## config.mk

```make
export PLATFORM = asap7
export DESIGN_NAME = ksa
export DESIGN_NICKNAME = d
export VERILOG_FILES = /design/src/rtl/arc4_pkg.sv /design/src/rtl/ksa.sv
export SDC_FILE = /design/constraint.sdc
export NUM_CORES = 1
export LEC_CHECK = 0
export BUFFER_PORTS_ARGS = -buffer_cell BUFx2_ASAP7_75t_R
export CAP_MARGIN = 20
export CORE_MARGIN = 1.2
export CORE_UTILIZATION = 45
export CORNER = TC
export CTS_CLUSTER_DIAMETER = 30
export DETAILED_ROUTE_END_ITERATION = 12
export GPL_TIMING_DRIVEN = 0
export PLACE_DENSITY = 0.67
export SYNTH_ARGS = -nofsm -noshare
export SYNTH_HDL_FRONTEND = slang
export SYNTH_SLANG_ARGS = --single-unit
```

## constraint.sdc

```tcl
# times in ps, capacitances in fF
create_clock -name clk -period 1490 [get_ports clk]
set_clock_uncertainty 15 [all_clocks]
set_input_delay 74.5 -clock clk [delete_from_list [all_inputs] [get_ports clk]]
set_output_delay 74.5 -clock clk [all_outputs]
set_load 1 [all_outputs]
```

## src/rtl/arc4_pkg.sv

```systemverilog
// Shared ARC4 definitions used by the init, ksa and prga stages.
// Holds the key/S-array geometry and the key-scheduling state encoding.
package arc4_pkg;

  localparam int KEY_W   = 24;
  localparam int S_DEPTH = 256;

  typedef enum logic [2:0] {
    KSA_IDLE,
    KSA_RDI,
    KSA_WTI,
    KSA_RDJ,
    KSA_WTJ,
    KSA_WRI,
    KSA_WRJ
  } ksa_state_e;

endpackage

```

## src/rtl/ksa.sv

```systemverilog
// ARC4 key-scheduling pass over an externally owned 256x8 S memory.
// One swap per six-cycle iteration: read S[i], read S[j], write both.
module ksa #(
  parameter int KEY_W   = arc4_pkg::KEY_W,
  parameter int S_DEPTH = arc4_pkg::S_DEPTH
) (
  input  logic             clk,
  input  logic             rst,
  input  logic             en,
  output logic             rdy,
  input  logic [KEY_W-1:0] key,
  output logic [7:0]       addr,
  input  logic [7:0]       rddata,
  output logic [7:0]       wrdata,
  output logic             wren
);

  import arc4_pkg::*;

  localparam logic [7:0] LAST_I = 8'(S_DEPTH - 1);

  ksa_state_e       state_q, state_d;
  logic [7:0]       i_q, i_d;
  logic [7:0]       j_q, j_d;
  logic [7:0]       si_q, si_d;
  logic [7:0]       sj_q, sj_d;
  logic [1:0]       ksel_q, ksel_d;
  logic [KEY_W-1:0] key_q, key_d;
  logic [7:0]       key_byte;

  // ksel tracks i mod 3 incrementally, avoiding a modulo-3 divider on i.
  always_comb begin
    unique case (ksel_q)
      2'd0:    key_byte = key_q[KEY_W-1 -: 8];
      2'd1:    key_byte = key_q[KEY_W-9 -: 8];
      default: key_byte = key_q[7:0];
    endcase
  end

  always_ff @(posedge clk) begin
    if (rst) begin
      state_q <= KSA_IDLE;
      i_q     <= '0;
      j_q     <= '0;
      si_q    <= '0;
      sj_q    <= '0;
      ksel_q  <= '0;
      key_q   <= '0;
    end else begin
      state_q <= state_d;
      i_q     <= i_d;
      j_q     <= j_d;
      si_q    <= si_d;
      sj_q    <= sj_d;
      ksel_q  <= ksel_d;
      key_q   <= key_d;
    end
  end

  always_comb begin
    state_d = state_q;
    i_d     = i_q;
    j_d     = j_q;
    si_d    = si_q;
    sj_d    = sj_q;
    ksel_d  = ksel_q;
    key_d   = key_q;
    rdy     = 1'b0;
    addr    = '0;
    wrdata  = '0;
    wren    = 1'b0;

    unique case (state_q)
      KSA_IDLE: begin
        rdy = 1'b1;
        if (en) begin
          state_d = KSA_RDI;
          key_d   = key;
          i_d     = '0;
          j_d     = '0;
          ksel_d  = '0;
        end
      end
      KSA_RDI: begin
        addr    = i_q;
        state_d = KSA_WTI;
      end
      KSA_WTI: begin
        si_d    = rddata;
        j_d     = j_q + rddata + key_byte;
        state_d = KSA_RDJ;
      end
      KSA_RDJ: begin
        addr    = j_q;
        state_d = KSA_WTJ;
      end
      KSA_WTJ: begin
        sj_d    = rddata;
        state_d = KSA_WRI;
      end
      KSA_WRI: begin
        addr    = i_q;
        wrdata  = sj_q;
        wren    = 1'b1;
        state_d = KSA_WRJ;
      end
      KSA_WRJ: begin
        addr   = j_q;
        wrdata = si_q;
        wren   = 1'b1;
        if (i_q == LAST_I) begin
          state_d = KSA_IDLE;
        end else begin
          i_d     = i_q + 8'd1;
          ksel_d  = (ksel_q == 2'd2) ? 2'd0 : ksel_q + 2'd1;
          state_d = KSA_RDI;
        end
      end
      default: state_d = KSA_IDLE;
    endcase
  end

endmodule

```

# == After elaboration in Yosys (flattened, before gate mapping) ==
# Index checks and enable logic that the tools add are counted.
# word_totals
reg_bits,61
latch_bits,0
ramBits,0
mem_bits_ro,0
in_bits,35
output_inout_bits,18
elab_cells,48
mem_count,0
# classes
addsub,4
mul,0
div_mod_pow,0
order_cmp,0
n_eq_ne,11
n_shift,0
n_mux,16
n_bitwise,0
n_reduce_logical,10
# op_table
op,n
8-bit one-hot mux with 2 select lines,5
3-bit one-hot mux with 7 select lines,1
8-bit adder,2
8-bit two-way mux,2
"3-bit == test, second input constant",3
"8-bit by 1-bit adder with 8-bit output, second input constant",1
"8-bit == test, second input constant",1
"3-bit by 2-bit == test with 1-bit output, second input constant",2
2-bit two-way mux,3
2-bit OR reduction,3
"2-bit != test, second input constant",2
2-bit one-hot mux with 2 select lines,1
2-bit AND reduction,2
2-bit nonzero test,2
"3-bit by 1-bit == test with 1-bit output, second input constant",1
3-bit zero test,1
1-bit two-way mux,3
3-bit two-way mux,1
3-bit AND reduction,1
"2-bit by 1-bit adder with 2-bit output, second input constant",1
"2-bit by 1-bit == test with 1-bit output, second input constant",1
"2-bit == test, second input constant",1
2-bit zero test,1

# == Logic depth before layout (Yosys ltp) ==
# Gate-level depths: netlist of the first run.
# logic_depth
ltp_word,4
mapped_depth,15
depth_no_buf,14

# == Worst setup path after synthesis of the first run ==
# Ideal clock, no wire load.
# synth_timing
path_type,register -> register
startpoint,register ksel_q[0]
endpoint,register j_q[5]
setup_ps,17.4
arrival_ps,454.1
required_time_ps,1457.6
path_slack_ps,1003.5
path_stages_with_launch,14
n_path_buf,2
cell_sequence,DFFHQNx1 > BUFx2 > BUFx2 > OA21x2 > AO21x1 > FAx1 > NOR2x1 > FAx1 > MAJx2 > AO21x1 > OA21x2 > XNOR2x2 > OAI22x1 > AND2x2
# synth_between
elab_chain_cells,4
elab_cells_between_ends,5
classes_between,add/sub: 1; eq/ne: 1; mux: 2; reduce/logical: 1
# synth_lines
item,line,rtl
start: declaration,ksa.sv:27,"logic [1:0] ksel_q, ksel_d;"
start signal: assignment,ksa.sv:55,ksel_q <= ksel_d;
2-bit by 1-bit == test with 1-bit output / 2-bit zero test (equally long branches),ksa.sv:33,unique case (ksel_q)
8-bit one-hot mux with 2 select lines *,ksa.sv:33,
8-bit adder *,ksa.sv:90,j_d = j_q + rddata + key_byte;
8-bit one-hot mux with 2 select lines *,ksa.sv:73,unique case (state_q)
end signal: assignment,ksa.sv:52,j_q <= j_d;
end: declaration,ksa.sv:24,"logic [7:0] j_q, j_d;"
# Mark *: on every way between the ends. The rest lies on a longest branch, timed or not.
# A chain may end at the register's enable or synchronous reset.

# == Final worst setup path of the first run ==
# Same ends and word-level chain as after synthesis.

==> results of run 1 <==
## final timing paths
path              from   endpoint  cells after the start
max          ksel_q[0]     j_q[5]                     13
min                rst  ksel_q[1]                      2
max reg2reg  ksel_q[0]     j_q[5]                     13
min reg2reg     i_q[3]     i_q[3]                      2
## cells by family after synthesis
| logic type | count (synthesis) | share of synthesized area, % |
|---|---|---|
| AND/OR/NAND/NOR | 107 | 19.90 |
| buffers and inverters | 56 | 7.001 |
| AO/OA/AOI/OAI | 108 | 27.36 |
| XOR/XNOR | 14 | 4.739 |
| adder cells (fa/ha/maj) | 9 | 3.699 |
| flip-flops | 61 | 37.30 |
## cell usage after synthesis
| cell | instances | area share (%) |
|---|---|---|
| OA222x2 | 1 | 0.37 |
| NOR2x1 | 14 | 2.6 |
| AND3x1 | 6 | 1.1 |
| OAI22x1 | 22 | 6.7 |
| OA21x2 | 12 | 2.6 |
| FAx1 | 8 | 3.4 |
| BUFx2 | 27 | 4.1 |
| AND4x1 | 2 | 0.43 |
| OR3x2 | 1 | 0.21 |
| NAND2x1 | 47 | 8.6 |
| OR5x1 | 2 | 0.49 |
| OR2x2 | 9 | 1.7 |
| OR3x1 | 11 | 2.0 |
| AOI21x1 | 2 | 0.49 |
| AND2x2 | 13 | 2.4 |
| MAJx2 | 1 | 0.28 |
| XNOR2x2 | 11 | 3.7 |
| OA211x2 | 48 | 12 |
| AO22x1 | 1 | 0.28 |
| XOR2x1 | 1 | 0.37 |
| AO21x1 | 11 | 2.0 |
| AO211x2 | 1 | 0.49 |
| INVx1 | 28 | 2.6 |
| OR4x1 | 2 | 0.43 |
| DFFHQNx1 | 61 | 37 |
| AO221x1 | 2 | 0.61 |
| XOR2x2 | 2 | 0.67 |
| OA22x2 | 2 | 0.61 |
| OAI21x1 | 6 | 1.5 |
| BUFx6f | 1 | 0.31 |
## critical path, cell delays in order (launching register included)
cell      delay (ps)
DFFHQNx1          53
BUFx2             36
BUFx2             43
OA21x2            32
AO21x1            27
FAx1              90
INVx1             32
FAx1              35
MAJx2             38
AO21x1            26
OA21x2            21
XNOR2x2           28
OAI22x1           14
AND2x2            24
## through the flow
stage | setup WS [ps] | cells
2_1_floorplan | 1004 | 355
3_3_place_gp | 974.4 | 480
3_5_place_dp | 969.3 | 480
4_1_cts | 963.2 | 496
5_1_grt | 945.5 | 496
6_report | 960.6 | 496
## power by group through the flow
| stage | Clock [W] | Sequential (W) | Combinational [W] |
|---|---|---|---|
| CTS | 0.0000385 | 0.0000561 | 0.0000303 |
| floorplan | 0 | 0.0000579 | 0.0000258 |
| finish | 0.0000382 | 0.0000560 | 0.0000303 |
| detailed placement | 0 | 0.0000582 | 0.0000302 |
| global route | 0.0000404 | 0.0000562 | 0.0000318 |
| global placement | 0 | 0.0000582 | 0.0000301 |
## final cells by class
cell class | count | area (um^2) | area share [%]
Multi-Input combinational cell | 238 | 26.56 | 47.99
Inverter | 28 | 1.225 | 2.212
Sequential cell | 61 | 17.79 | 32.13
Tap cell | 74 | 2.158 | 3.898
Timing Repair Buffer | 51 | 3.718 | 6.716
Clock inverter | 1 | 0.07290 | 0.1317
Buffer | 28 | 2.114 | 3.819
Clock buffer | 15 | 1.720 | 3.108
## registers in the layout, summed over array words and instances, names as in the netlist
signal,cells
j_q,8
key_q,24
sj_q,8
i_q,8
ksel_q,2
state_q,3
si_q,8
## metal layers
metal	up-vias	GRT usage, %	part of all wire, %
M1	1340	-	-
M2	1823	16.73	42
M3	143	14.01	47
M4	36	2.590	7.3
M5	0	2.491	3.3
M6	0	0	0
M7	-	0	0
==> metrics.cfg, run 1 <==
[detailed_routing]
drtPass1Iterations = 4
drt_iter0_drc = 101
drc = 0
wl_m3_um = 444
via_count = 3342
wl_m2_um = 394
ant_nets = 0
dr_wl_m4_um = 69
drt-total-wl_um = 939
wl_per_cell_um = 1.893
via_per_inst = 6.738

[power]
p_int_w = 0.00008891
comb_power_share_pct = 24.3
p_leak_nw = 48.28
ir_drop_mv = 0.8581
clockPowerShare_pct = 30.7
p_sw_share_pct = 28.57
powerDensity_mw_per_mm2 = 2249
power_w = 0.0001245
seq_power_share_pct = 45.0
switchingPower_w = 0.00003557

[synthesis]
synth_fp_nets = 398
yosysWarnings = 1
yosysUniqueCellTypes = 30
ys_seq_area_share_pct = 37.30
synthesis.area_um2 = 47.69
ys_ff_latch = 61
syn_inst = 355
syn_avg_cell_area_um2 = 0.1343

[clocking]
htree_levels = 3
path_clk_slew_ps = 34
cts-root-buf = BUFx2
cts_sinks = 61
cts_tree = built
ctsResizeCount = 0
numCtsBuffers = 9
clockBufferDepth = 2
cts_setup_buffers = 0
postCtsHoldBufs = 0
clkLatencyLatePin_ps = 62

[die]
dieHeight_um = 12.69
dieArea_um2 = 161.1
coreArea_um2 = 102.0
initial_core_util_pct = 46.78
die_w_um = 12.69
ioPinCount = 53
rows = 37

[timing]
max_freq_ghz = 1.889
slew-limit-headroom_pct = 58.09
setup_viol = 0
rsz0062_at_grt = no
slew_viol_final = 0
fin_crit_sh_pct = 35.53
tightest_slew_ps = 134.1
finalHoldViolCount = 0
min_period_ps = 529.4
holdWs_ps = 17.97
setup_tns_ps = 0

[place]
gp_congestion = 0.5785
dp_hpwl_um = 725.2
placed_cell_area_um2 = 53.57
io_buffers = 51

[layout]
finish.utilization_pct = 54.30
antenna_cells = 0
drive_gt1_share_pct = 46.45
nets = 460
fillers = 552
fin_area_um2 = 55.36
final_common_cell = BUFx2
syn_to_final_growth_pct = 16.08
most-common-layout-cells = BUFx2 (88), DFFHQNx1 (61), OA211x2 (48)

[setup_path]
path_class = reg -> reg
required_ps = 1525
cp_max_fo = 10
cp.arrival_ps = 564
regToRegSetupSlack_ps = 961
critPathCaptureType = flip-flop
start_kind = flip-flop

[global_routing]
grt_max_degree = 11
overflow = 0
grt_first_pass_wirelength_mm = 1.535
grt_use_total_pct = 7.330
grt_pass1_vias = 3235

[job]
cap_violations = 0

[run_status]
outcome = finished, final reports clean

[worst_hold_path]
hp-class = in -> reg

Note: power is estimated with default switching activity, not from simulation.
==> run 2: changes to the inputs <==
==> constraint.sdc (replaced) <==
# times in ps, capacitances in fF
create_clock -name clk -period 555 [get_ports clk]
set_clock_uncertainty 15 [all_clocks]
set_input_delay 27.75 -clock clk [delete_from_list [all_inputs] [get_ports clk]]
set_output_delay 27.75 -clock clk [all_outputs]
set_load 1 [all_outputs]
==> metrics.cfg, run 2 (synthesis gave the netlist of run 1 again) <==
[global_routing]
grt-busiest-layer = M2
grtUsagem4_pct = 2.101  ; -0.49 points
grt_first_pass_wirelength_mm = 1.621  ; +5.6%
grt_use_total_pct = 7.702  ; +0.37 points
m2_usage_pct = 17.43  ; +0.70 points
overflow = 0  ; unchanged
grt_max_degree = 11  ; unchanged
use_m3_pct = 15.33  ; +1.3 points
grt_pass1_vias = 3462  ; +7.0%

[power]
ir_drop_mv = 2.340  ; +170%
p_leak_nw = 52.44  ; +8.6%
powerDensity_mw_per_mm2 = 5718  ; +150%

[die]
ioPinCount = 53  ; unchanged
die_w_um = 12.69  ; unchanged
rows = 37  ; unchanged
dieHeight_um = 12.69  ; unchanged
initial_core_util_pct = 46.78  ; unchanged
coreArea_um2 = 102.0  ; unchanged
dieArea_um2 = 161.1  ; unchanged

[place]
io_buffers = 51  ; unchanged
dp.cells = 480  ; unchanged
dp_hpwl_um = 725.2  ; unchanged
place_ws_ps = 34.30  ; -935.0 ps
gp_congestion = 0.5785  ; unchanged

[setup_path]
cp.arrival_ps = 564  ; about the same
path_class = reg -> reg
cp_slowest_cell = FAx1
r2r-start = ksel_q[0]
start_kind = flip-flop
path_cells = BUFx2 > BUFx2 > OA21x2 > AO21x1 > FAx1 > INVx1 > FAx1 > MAJx2 > AO21x1 > OA21x2 > XNOR2x2 > OAI22x1 > AND2x2
cp_max_fo = 10  ; unchanged
required_ps = 590  ; -935 ps
critPathCaptureType = flip-flop
r2r-end = j_q[5]
crit_path_max_incr_delay_ps = 89  ; about the same
crit_start = ksel_q[0]
r2r_cells = 13  ; unchanged
regToRegSetupSlack_ps = 25  ; -935 ps
crit_end = j_q[5]

[timing]
tightest_slew_ps = 132.6  ; -1.548 ps
fin_crit_sh_pct = 95.42  ; +60 points
worst_slack_ps = 25.42  ; -935.1 ps
min_period_ps = 529.6  ; +0.1403 ps
slew_viol_final = 0  ; unchanged
slew-limit-headroom_pct = 58.57  ; +0.48 points
max_freq_ghz = 1.888  ; about the same
setup_viol = 0  ; unchanged
rsz0062_at_grt = no
finalHoldViolCount = 0  ; unchanged
setup_tns_ps = 0  ; unchanged

[clocking]
ctsResizeCount = 0  ; unchanged
clockBufferDepth = 2  ; unchanged
cts_tree = built
cts_sinks = 61  ; unchanged
clkLatencyLatePin_ps = 62  ; about the same
htree_levels = 3  ; unchanged
cts-root-buf = BUFx2
path_clk_slew_ps = 34  ; about the same
numCtsBuffers = 9  ; unchanged

[layout]
syn_to_final_growth_pct = 25.41
nets = 521  ; +13%
drive_gt1_share_pct = 53.21  ; +6.8 points
largest_register = key_q
final_common_cell = BUFx2
largest_register_ffs = 24  ; unchanged
finalNonFillerCells = 557  ; +12%
most-common-layout-cells = BUFx2 (149), DFFHQNx1 (61), OA211x2 (48)
antenna_cells = 0  ; unchanged

[detailed_routing]
drc = 0  ; unchanged
drt_iter0_drc = 118  ; +17%
ant_nets = 0  ; unchanged
wl_per_cell_um = 1.783  ; -5.8%
drtPass1Iterations = 2  ; -2
via_count = 3631  ; +8.6%
via_per_inst = 6.519  ; -3.3%
drt-total-wl_um = 993  ; +5.8%

[worst_hold_path]
hp-class = in -> reg
hold_start = rst

[job]
cap_violations = 0  ; unchanged

[run_status]
outcome = finished, final reports clean

run 2: metal layers:
metal | up-vias | routed length, um
M7 | - | 0
M5 | 0 | 33
M2 | 1973 | 416
M6 | 0 | 0
M4 | 39 | 62
M1 | 1462 | -
M3 | 157 | 482
run 2: worst min path at each step:
stage                       endpoint  slack [ps]  cells past startpoint
after floorplan            key_q[16]          32                      1
after global placement    state_q[1]          42                      2
after detailed placement  state_q[1]          42                      2
after CTS                  key_q[14]         0.1                      3
after global routing       key_q[17]           5                      4
final                         j_q[7]          10                      5
run 2: report_power, final:
part           switching [W]  internal, W   total, W
Sequential        0.00000737     0.000143   0.000150
Clock              0.0000493    0.0000537   0.000103
Combinational      0.0000411    0.0000474  0.0000886
run 2: through the flow:
stage / power (W) / util, % / area [um^2] / hold WS, ps
finish: 0.0003420 / 58.66 / 59.81 / 9.695
detailed placement: 0.0002372 / 52.54 / 53.57 / 42.43
floorplan: 0.0002244 / - / 47.69 / 32.15
global route: 0.0003525 / 58.66 / 59.81 / 4.703
CTS: 0.0003415 / 58.16 / 59.30 / 0.1434
global placement: 0.0002368 / 52.54 / 53.57 / 41.97
run 2: timing repair:
action | CTS | global route
hold endpoints to repair | 44 | 11
hold buffers | 54 | 7
setup buffers | 0 | 0
run 2: cell type report:
cell class | instances | area, um^2
fill | 551 | 42.15
multi-input combinational | 238 | 26.56
sequential | 61 | 17.79
timing repair buffer | 112 | 8.165
tap | 74 | 2.158
buffer | 28 | 2.114
clock buffer | 15 | 1.720
inverter | 28 | 1.225
clock inverter | 1 | 0.07290
run 2: critical path: cells and delay by family, from the launching register on:
family	cells	cell delay, ps
adders and majority gates	3	162
AOI/OAI and AO/OA	5	120
buffers and inverters	3	110
DFF	1	53
xor gates and xnor gates	1	28
and+or+nand+nor	1	24
